### src/rtl/logs_pwm_demod.sv
// PWM-to-sample demodulator: synchronises a 1-bit PWM stream, counts ones over a 2^DEC_LOG2 window
// and hands each saturated count out through a valid/ready register. Optional macro LOGS_DEMOD_SMOOTH_EN adds a two-tap average.
module logs_pwm_demod #(
    parameter int DEC_LOG2 = 8
) (
    input  logic                clk,
    input  logic                reset,
    input  logic                snd_in,
    output logic [DEC_LOG2-1:0] sample_out,
    output logic                sample_valid,
    input  logic                sample_ready,
    output logic                overrun
);

    logic                sync1;
    logic                sync2;
    logic [DEC_LOG2-1:0] wcnt;
    logic [DEC_LOG2:0]   acc;
    logic [DEC_LOG2:0]   total;
    logic [DEC_LOG2-1:0] cnt;
    logic [DEC_LOG2-1:0] load_val;
    logic                win_end;

    assign win_end = (wcnt == {DEC_LOG2{1'b1}});
    assign total   = acc + {{DEC_LOG2{1'b0}}, sync2};
    // total only reaches bit DEC_LOG2 for a window of all ones; clamp that to all-ones
    assign cnt     = total[DEC_LOG2] ? {DEC_LOG2{1'b1}} : total[DEC_LOG2-1:0];

`ifdef LOGS_DEMOD_SMOOTH_EN
    logic [DEC_LOG2-1:0] prev;

    // (cnt + prev + 1) >> 1 rewritten so the sum never needs an extra bit
    assign load_val = (cnt >> 1) + (prev >> 1) + DEC_LOG2'(cnt[0] | prev[0]);

    always_ff @(posedge clk) begin
        if (reset) begin
            prev <= '0;
        end else if (win_end) begin
            prev <= cnt;
        end
    end
`else
    assign load_val = cnt;
`endif

    always_ff @(posedge clk) begin
        if (reset) begin
            sync1        <= 1'b0;
            sync2        <= 1'b0;
            wcnt         <= '0;
            acc          <= '0;
            sample_out   <= '0;
            sample_valid <= 1'b0;
            overrun      <= 1'b0;
        end else begin
            sync1 <= snd_in;
            sync2 <= sync1;
            wcnt  <= wcnt + DEC_LOG2'(1);
            if (win_end) begin
                acc          <= '0;
                sample_out   <= load_val;
                sample_valid <= 1'b1;
                if (sample_valid && !sample_ready) begin
                    overrun <= 1'b1;
                end
            end else begin
                acc <= total;
                if (sample_valid && sample_ready) begin
                    sample_valid <= 1'b0;
                end
            end
        end
    end

endmodule

### config.mk
export PLATFORM = ihp-sg13g2
export DESIGN_NAME = logs_pwm_demod
export DESIGN_NICKNAME = d
export VERILOG_FILES = /design/src/rtl/logs_pwm_demod.sv
export SDC_FILE = /design/constraint.sdc
export NUM_CORES = 1
export LEC_CHECK = 0
export BUFFER_PORTS_ARGS = -buffer_cell sg13g2_buf_4
export CAP_MARGIN = 20
export CORE_UTILIZATION = 47
export DETAILED_ROUTE_END_ITERATION = 16
export PLACE_DENSITY_LB_ADDON = 0.2
export SYNTH_ARGS = -nofsm -noshare
export SYNTH_HDL_FRONTEND = slang
export SYNTH_SLANG_ARGS = --single-unit
### constraint.sdc
create_clock -name clk -period 1.1 [get_ports clk]
set_input_delay 0.055 -clock clk [delete_from_list [all_inputs] [get_ports clk]]
set_output_delay 0.055 -clock clk [all_outputs]
set_load 0.05 [all_outputs]
==> results.md, run 1 <==
- Worst-case clock skew: between 0.001 and 0.0015 ns
- Run status: completed
- Levels on crit path: 6
- NumNets Final: ~220
- Count of max-cap constraint violations: 0
- Antenna-violating nets left: 0
- Initial Utilization: between 50% and 60%
- Xor-xnor portion of the synthesized cell area: under 10%
- Die Y: approximately 110 um
- Number of levels the H-tree was split into: 3
- Crit Reg-Reg Startpoint: wcnt[2]
- Number of port buffers: 13
- Multiplexer share of the synthesized area: 0%
- Cell Rows: 18
- Maximum vdd ir drop: ~15 mV
- Count of buffering cells on the critical path with inverters included: 2
- Clock Sinks: 29
- Hold path startpoint: sample_ready
- Library cell contributing the largest single delay on the critical path: sg13g2_dfrbpq_2
- Number of vias after detailed routing: roughly 1200
- Layout cell share with drive strength beyond 1: 19.8%
- Unrepaired setup endpoints after global routing: yes
- Count of inserted antenna diode cells: 0
- Register clock-pin slew on the reported worst setup and hold paths: around 0.040 ns
- Achievable clock frequency: roughly 950 MHz
- Share of the synthesized area in compound gates (AO/OA/AOI/OAI): roughly a tenth
- Average wire length per cell after detail routing: about 19 um
- Total global-route track usage: between 5 and 6%
- Non-filler instance count after layout: ~210
- Yosys warnings: 1
- Worst setup startpoint: wcnt[2]
- Vias in the first global route: 1111
- Kind of path behind the tightest hold check: in2reg
- Largest family of logic cells by synthesized area: simple AND/OR/NAND/NOR gates
- Total count of hold-check failures in the final report: 0
- Number of optimization iterations in the first detailed-route pass: 4
- CTS tree: done
- Power Density: around 630 nW/um^2
- Post-layout power: between 2 and 2.5 mW
- Routability cong.: 0.452
- Layout overhead on the synthesized area: 31.2%
- Worst EP arrival: between 1 and 1.5 ns
- Reg-to-reg setup timing slack: between 0.04 and 0.05 ns
- Area of the die: approximately 12000 um^2
- Estimated wirelength of the detail-placed design: roughly 3100 um
- Design Area, Final: around 3300 um^2
- Top delay family on crit path: simple AND/OR/NAND/NOR gates
- Simple-gate portion of the synthesized area: between 10% and 20%
- Hold-critical path depth: 3
- Post-synthesis area per instance: about 18 um^2
- Pins over their fanout limit: 0
- DRC: 0
- Worst-skew pair later-pin latency: between 0.2 and 0.25 ns
- Filler cell count: about 250
- Post-synthesis cell type count: 22
- Initial detailed-routing violation count: 75
- Final setup violation count: 0
- Number of cell instances on the worst register-to-register path: 6
- Worst endpoint required time: 1.18 ns
- Synth Register Bits: 29
- Worst Setup Path Type: reg2reg
- Delay of the slowest cell on the worst path: approximately 0.19 ns
- P_leak: 120 nW
- Global-route wire length before repair: roughly 6500 um
- Shortest clock period the worst path allows after layout: between 1 and 1.5 ns
- Maximum number of pins on one net before global-route repair: 9
- Placed Cells: 192
- CP cell instances: and4_1, nand4_1, buf_2, buf_4, nor3_1, a221oi_1
- Max-slew headroom: between 90 and 100%
- Critical path startpoint category: flip-flop
- Total wire length after detailed routing: just under 4000 um
- Initial antenna violation count: 0
- Placeable core region: roughly 5000 um^2
- Layout Utilization: ~67%
- Category of the worst setup path capture point: flip-flop
- Post-synthesis sequential area ratio: a little under three fifths
- Congestion Overflow GR: 0
- Per-cell via count in the routed design: roughly 5.4
- Synthesized area: about 2500 um^2
- Number of buffers on the longest clock path: 2
- Count of final max-slew check failures: 0
- Fraction of the cycle the final worst path needs: roughly 96%
- Die Wd: about 110 um
- Most common cell after layout, fill and taps aside: sg13g2_tiehi
- Number of buffers created by CTS: 9
- Root buffer cell: sg13g2_buf_4
- Commonest cells after routing, fill and taps aside: sg13g2_tiehi (29), sg13g2_dfrbpq_1 (23), sg13g2_buf_4 (23)
- Number of I/O pins: 14
- DP Area: 2970 um^2
- Number of tap instances: 0
- Gate count of the mapped netlist: 138
- Slew at the pin closest to its max-slew limit: around 0.18 ns
- Crit path max fanout: 7
-- worst paths after layout --
| check | endpoint |
|---|---|
| worst max-delay path | sample_out[5] |
| worst min-delay path | sample_valid |
| worst max register to register | sample_out[5] |
| worst min register to register | sync2 |
-- Yosys cell counts --
master | number | share of area, %
sg13g2_dfrbpq_1 | 29 | 57
sg13g2_buf_4 | 3 | 1.8
sg13g2_o21ai_1 | 5 | 1.8
sg13g2_nand4_1 | 4 | 1.8
sg13g2_buf_2 | 1 | 0.36
sg13g2_nor3_1 | 8 | 2.9
sg13g2_nor4_2 | 1 | 0.88
sg13g2_nand2_1 | 4 | 1.2
sg13g2_nand3_1 | 8 | 2.9
sg13g2_a21oi_1 | 9 | 3.3
sg13g2_and2_1 | 2 | 0.73
sg13g2_tiehi | 1 | 0.29
sg13g2_nor2b_1 | 7 | 2.6
sg13g2_inv_1 | 14 | 3.1
sg13g2_nand2b_1 | 2 | 0.73
sg13g2_and3_1 | 1 | 0.51
sg13g2_xnor2_1 | 4 | 2.3
sg13g2_and4_1 | 3 | 1.8
sg13g2_nor2_1 | 13 | 3.8
sg13g2_xor2_1 | 8 | 4.7
sg13g2_a221oi_1 | 8 | 4.7
sg13g2_buf_1 | 3 | 0.88
-- where the power goes --
part           total (mW)  switching [mW]  internal [mW]
registers            1.45         0.00556           1.45
clock network       0.542           0.236          0.306
logic              0.0608          0.0330         0.0278
-- through the flow --
| step | TNS, ns | setup slack, ns | hold WS (ns) |
|---|---|---|---|
| floorplan | 0 | 0.0576 | 0.145 |
| global placement | 0 | 0.0282 | 0.210 |
| detailed placement | -0.00861 | -0.00861 | 0.210 |
| CTS | 0 | 0.0108 | 0.0652 |
| global route | -0.0457 | -0.0185 | 0.0710 |
| finish | 0 | 0.0493 | 0.0746 |
-- what timing repair did --
action                     4_1_cts  5_1_grt
setup buffers                    1        6
hold endpoints to repair         5        0
resized for setup                3       15
setup endpoints to repair        3       10
pin swaps                        2        6
hold buffers                     2        0
-- per-layer routing --
layer	share of wire, %	global-route usage, %	wire, um
Metal2	55	14.4	2180
Metal3	39	7.37	1560
Metal4	5.5	0.339	218
Metal5	0	0	0
-- tightest hold or removal path: cells and delay by family --
| kind | cells | cell delay (ns) |
|---|---|---|
| AOI/OAI and AO/OA | 1 | 0.06 |
| and+or+nand+nor | 1 | 0.07 |
| buffers and inverters | 1 | 0.06 |
-- final cells by class --
cell class | count | area (um^2) | share of cell area [%]
clock buffers | 9 | 131 | 4.01
clock inverters | 3 | 16.3 | 0.501
inverters | 14 | 76.2 | 2.34
multi-input cells | 87 | 934 | 28.7
flip-flops and latches | 29 | 1430 | 43.9
tie cells | 29 | 210 | 6.46
repair buffers | 41 | 461 | 14.1
-- registers in the layout, summed over array words and instances, names as in the netlist --
signal and flops:
acc 9, sample_out 8, wcnt 8, overrun 1, sample_valid 1, sync1 1, sync2 1
-- kinds of logic (layout without fill, tap and decap cells) --
group	after synthesis	in the layout
DFF	29	29
buffers and inverters	21	67
AOI/OAI and AO/OA	22	22
xor gates and xnor gates	12	12
other	1	29
and+or+nand+nor	53	53
No activity file was read; power rests on OpenSTA's default activity.
==> run 2: changes to the inputs <==
- clock period: 1.1 -> 1 ns (I/O delays scaled with it)
==> results.md, run 2 (synthesis gave the netlist of run 1 again) <==
- Cell Rows: 18 (unchanged)
- Maximum number of pins on one net before global-route repair: 9 (unchanged)
- Total global-route track usage: 5.52% (+0.23 points)
- Worst EP arrival: 1.10 ns (-0.03 ns)
- Per-cell via count in the routed design: 5.32 (-1.8%)
- Total count of hold-check failures in the final report: 0 (unchanged)
- Largest register FFs: 9 (unchanged)
- Worst Setup Path Type: reg2reg
- Area of the die: 11600 um^2 (unchanged)
- Root buffer cell: sg13g2_buf_4
- Worst hold slack across all endpoints: 0.0628 ns (-0.0118 ns)
- Most flops, register: acc
- Global-route wire length before repair: 6680 um (+3.6%)
- Number of tap instances: 0 (unchanged)
- Final setup violation count: 7 (+7)
- Maximum vdd ir drop: 5.42 mV (-64%)
- Initial antenna violation count: 0 (unchanged)
- Kind of path behind the tightest hold check: in2reg
- Shortest clock period the worst path allows after layout: 1.02 ns (-0.0285 ns)
- Number of I/O pins: 14 (unchanged)
- Commonest cells after routing, fill and taps aside: sg13g2_tiehi (29), sg13g2_buf_1 (26), sg13g2_dfrbpq_1 (24), sg13g2_buf_4 (24), sg13g2_inv_1 (17)
- Crit path max fanout: 8 (+1)
- Layout Utilization: 67.9% (+1.4 points)
- Max-slew headroom: 93.6% (+0.97 points)
- Placeable core region: 4900 um^2 (unchanged)
- CTS tree: done
- Estimated wirelength of the detail-placed design: 3070 um (+0.43%)
- Worst endpoint required time: 1.07 ns (-0.11 ns)
- Total negative setup slack: -0.0998 ns (-0.0998 ns)
- DRC: 0 (unchanged)
- Worst-skew pair later-pin latency: 0.22 ns (about the same)
- Congestion Overflow GR: 0 (unchanged)
- Critical path startpoint category: flip-flop
- Power Density: 686 nW/um^2 (+8.9%)
- Number of levels the H-tree was split into: 3 (unchanged)
- Initial detailed-routing violation count: 203 (+170%)
- Total wire length after detailed routing: 4150 um (+5.0%)
- Number of buffers on the longest clock path: 2 (unchanged)
- Violations in the final reports: negative setup slack
- Number of vias after detailed routing: 1182 (+2.8%)
- Metal4 wire length: 158 um (-28%)
- Average wire length per cell after detail routing: 18.7 um (+0.30%)
- Register clock-pin slew on the reported worst setup and hold paths: 0.04 ns (about the same)
- Minimum setup slack after placement: -0.0197 ns (-0.0111 ns)
- Count of inserted antenna diode cells: 0 (unchanged)
- Number of buffers created by CTS: 9 (unchanged)
- Count of final max-slew check failures: 0 (unchanged)
- Initial Utilization: 50.7% (unchanged)
- Count of max-cap constraint violations: 0 (unchanged)
- Antenna-violating nets left: 0 (unchanged)
- Detail Route Metal3 WL: 1720 um (+10%)
- Die Wd: 108 um (unchanged)
- Worst-case clock skew: 0.00456 ns (+0.00323 ns)
- NumNets Final: 225 (+4.7%)
- Unrepaired setup endpoints after global routing: yes
- P_leak: 117 nW (-2.2%)
- Routability cong.: 0.472 (+4.3%)
- Wl on Metal2: 2280 um (+4.5%)
- Registers with the most flip-flops: acc: 9 flops, sample_out: 8 flops, wcnt: 8 flops
- Run status: finished, violations left
- Slew at the pin closest to its max-slew limit: 0.160 ns (-0.0244 ns)
- Layout cell share with drive strength beyond 1: 18.5% (-1.3 points)
- Layout overhead on the synthesized area: 33.9%
- Number of port buffers: 13 (unchanged)
- Pins over their fanout limit: 0 (unchanged)
- Die Y: 108 um (unchanged)
- Number of optimization iterations in the first detailed-route pass: 4 (unchanged)
- Achievable clock frequency: 978 MHz (+2.8%)
- Vias in the first global route: 1156 (+4.1%)
- Fraction of the cycle the final worst path needs: 102% (+6.7 points)
- Most common cell after layout, fill and taps aside: sg13g2_tiehi
- Category of the worst setup path capture point: flip-flop
- Clock Sinks: 29 (unchanged)
- Worst Setup Slack, final: -0.0223 ns (-0.0715 ns)
run 2: critical path: stages (launching register included):
cell,delay (ns)
sg13g2_dfrbpq_2,0.19
sg13g2_nand4_1,0.17
sg13g2_nor4_2,0.14
sg13g2_xnor2_1,0.12
sg13g2_buf_4,0.12
sg13g2_a221oi_1,0.14
run 2: power by group:
part	internal (mW)	switching, mW
Combinational	0.0321	0.0383
Sequential	1.59	0.00453
Clock	0.337	0.283
run 2: final cells by class:
cell class | count | area [um^2]
fillers | 229 | 1570
tie cells | 29 | 210
clock buffers | 9 | 131
inverters | 14 | 76.2
clock inverters | 3 | 16.3
multi-input cells | 87 | 924
flip-flops and latches | 29 | 1430
repair buffers | 51 | 541
run 2: repair_timing:
item	4_1_cts	5_1_grt
resized for setup	6	6
pin swaps	8	9
hold buffers	2	0
setup buffers	3	5
endpoints found under the hold margin	6	0
endpoints found under the setup margin	10	16
run 2: per-stage QoR:
stage                     area [um^2]  total power, mW  cells
after CTS                        3280             2.31    217
after global routing             3330             2.37    222
final                            3330             2.28    222
after floorplan                  2700             1.64    166
after detailed placement         3050             1.67    200
after global placement           3050             1.67    200
run 2: final timing paths:
check,startpoint,endpoint,slack [ns],cells after the start
hold / removal,sample_ready,sample_valid,0.06,3
setup / recovery,acc[2],sample_out[1],-0.02,5
setup reg to reg,acc[2],sample_out[1],-0.02,5
hold reg to reg,sync1,sync2,0.27,1
run 2: per-layer routing:
metal / share of wire (%) / global-route usage, % / up-vias
Metal1: - / - / 631
Metal2: 55 / 14.4 / 519
Metal3: 41 / 8.17 / 32
Metal4: 3.8 / 0.339 / 0
Metal5: 0 / 0 / -
==> run 3: changes to the inputs <==
- PLACE_DENSITY: default -> 0.68
- PLACE_DENSITY_LB_ADDON: 0.2 -> default
==> results.md, run 3 (synthesis gave the netlist of run 1 again) <==
- Die Y: 108 um (unchanged)
- DP Area: 3040 um^2 (-0.18%)
- Global-route wire length before repair: 6750 um (+0.97%)
- Register cell area after layout: 1430 um^2 (-0.13%)
- Wl on Metal2: 2160 um (-5.2%)
- Metal4 wire length: 174 um (+10%)
- Number of I/O pins: 14 (unchanged)
- CTS tree: done
- Layout cell share with drive strength beyond 1: 17.5% (-0.96 points)
- Layout Utilization: 66.7% (-1.2 points)
- Violations in the final reports: negative setup slack
- Pins over their fanout limit: 0 (unchanged)
- Routability cong.: 0.467 (-1.0%)
- Number of tap instances: 0 (unchanged)
- Shortest clock period the worst path allows after layout: 1.01 ns (-0.0115 ns)
- Antenna-violating nets left: 0 (unchanged)
- P_leak: 117 nW (-0.17%)
- Worst-skew pair later-pin latency: 0.22 ns (about the same)
- Average wire length per cell after detail routing: 18.0 um (-3.5%)
- Die Wd: 108 um (unchanged)
- Worst Setup Path Type: reg2reg
- Clock Sinks: 29 (unchanged)
- Run status: finished, violations left
- Power Density: 693 nW/um^2 (+0.99%)
- Most common cell after layout, fill and taps aside: sg13g2_tiehi
- Worst Setup Slack, final: -0.0108 ns (+0.0115 ns)
- Total count of hold-check failures in the final report: 0 (unchanged)
- Filler cell count: 254 (+11%)
- Unrepaired setup endpoints after global routing: yes
- Number of levels the H-tree was split into: 3 (unchanged)
- Total global-route track usage: 5.58% (+0.064 points)
- Non-filler instance count after layout: 217 (-2.3%)
- Total wire length after detailed routing: 3920 um (-5.7%)
- Category of the worst setup path capture point: flip-flop
- Worst endpoint required time: 1.07 ns (about the same)
- Initial Utilization: 50.7% (unchanged)
- NumNets Final: 220 (-2.2%)
- Initial detailed-routing violation count: 59 (-71%)
- Achievable clock frequency: 989 MHz (+1.1%)
- Kind of path behind the tightest hold check: in2reg
- Vias in the first global route: 1167 (+0.95%)
- Number of port buffers: 13 (unchanged)
- Count of final max-slew check failures: 0 (unchanged)
- Slew at the pin closest to its max-slew limit: 0.148 ns (-0.0119 ns)
- Root buffer cell: sg13g2_buf_4
- Number of vias after detailed routing: 1129 (-4.5%)
- Congestion Overflow GR: 0 (unchanged)
- Fraction of the cycle the final worst path needs: 101% (-1.1 points)
- Final setup violation count: 3 (-4)
- Initial antenna violation count: 0 (unchanged)
- DRC: 0 (unchanged)
- Max-slew headroom: 94.1% (+0.48 points)
- Most flops, register: acc
- Placeable core region: 4900 um^2 (unchanged)
- Area of the die: 11600 um^2 (unchanged)
- Largest register FFs: 9 (unchanged)
- Worst EP arrival: 1.08 ns (-0.02 ns)
- Crit path max fanout: 5 (-3)
- Commonest cells after routing, fill and taps aside: sg13g2_tiehi (29), sg13g2_dfrbpq_1 (25), sg13g2_buf_4 (23)
- Maximum vdd ir drop: 4.03 mV (-26%)
- Number of optimization iterations in the first detailed-route pass: 4 (unchanged)
- Design Area, Final: 3270 um^2 (-1.7%)
- Worst-case clock skew: 0.00378 ns (-0.000787 ns)
- Count of max-cap constraint violations: 0 (unchanged)
- Number of buffers created by CTS: 9 (unchanged)
- Layout overhead on the synthesized area: 31.5%
- Registers with the most flip-flops: acc: 9 flops, sample_out: 8 flops, wcnt: 8 flops
- Register clock-pin slew on the reported worst setup and hold paths: 0.03 ns (about the same)
- Uppermost metal layer occupied by signal nets: Metal4
- Estimated wirelength of the detail-placed design: 3060 um (-0.16%)
- Count of inserted antenna diode cells: 0 (unchanged)
- Post-layout power: 2.27 mW (-0.78%)
- Number of buffers on the longest clock path: 2 (unchanged)
- Placed Cells: 200 (unchanged)
- Detail Route Metal3 WL: 1580 um (-7.8%)
- Critical path startpoint category: flip-flop
- Per-cell via count in the routed design: 5.20 (-2.3%)
- Maximum number of pins on one net before global-route repair: 9 (unchanged)
- Combined area of the multi-input logic cells: 909 um^2 (-1.6%)
- Cell Rows: 18 (unchanged)
- Minimum setup slack after placement: -0.0792 ns (-0.0595 ns)
[run 3: cell types whose count changed in the layout (fill, tap and decap cells not counted), sizes merged]
cell | previous run | this run
buf | 58 | 53
[run 3: final timing paths]
check	start	endpoint	slack [ns]	depth (start not counted)
setup / recovery	acc[0]	sample_out[2]	-0.01	6
hold / removal	sample_ready	sample_valid	0.07	3
setup reg to reg	acc[0]	sample_out[2]	-0.01	6
hold reg to reg	sync1	sync2	0.26	1
[run 3: what timing repair did]
item / in CTS / in global routing
hold buffers: 2 / 0
endpoints found under the setup margin: 9 / 12
endpoints found under the hold margin: 7 / 0
gates resized for setup: 2 / 6
setup buffers: 1 / 2
pin swaps: 3 / 4
cloned: 0 / 0
[run 3: per-layer routing]
| layer | vias to the layer above | global-route usage, % |
|---|---|---|
| Metal1 | 622 | - |
| Metal2 | 483 | 15.7 |
| Metal3 | 24 | 7.27 |
| Metal4 | 0 | 0.466 |
| Metal5 | - | 0 |
[run 3: layout make-up]
cell class | instances | share of cell area, %
multi-input cells | 87 | 27.8
repair buffers | 46 | 15.3
clock buffers | 9 | 4.00
clock inverters | 3 | 0.499
inverters | 14 | 2.33
flip-flops and latches | 29 | 43.7
tie cells | 29 | 6.44
[run 3: critical path, cell delays in order (launching register included)]
cell and delay, ns:
sg13g2_dfrbpq_2 0.19, sg13g2_nand4_1 0.11, sg13g2_buf_2 0.11, sg13g2_nor4_2 0.11, sg13g2_xnor2_1 0.11, sg13g2_buf_2 0.11
sg13g2_a221oi_1 0.13
[run 3: where the power goes]
part / total (mW) / internal [mW] / switching (mW)
sequential: 1.59 / 1.59 / 0.00461
combinational: 0.0696 / 0.0317 / 0.0380
clock: 0.604 / 0.337 / 0.267
[run 3: per-stage QoR]
stage | hold slack (ns) | setup TNS (ns)
3_5_place_dp | 0.208 | -0.512
2_1_floorplan | 0.140 | -0.177
4_1_cts | 0.0624 | -0.0637
3_3_place_gp | 0.206 | -0.215
6_report | 0.0722 | -0.0201
5_1_grt | 0.0499 | -1.08
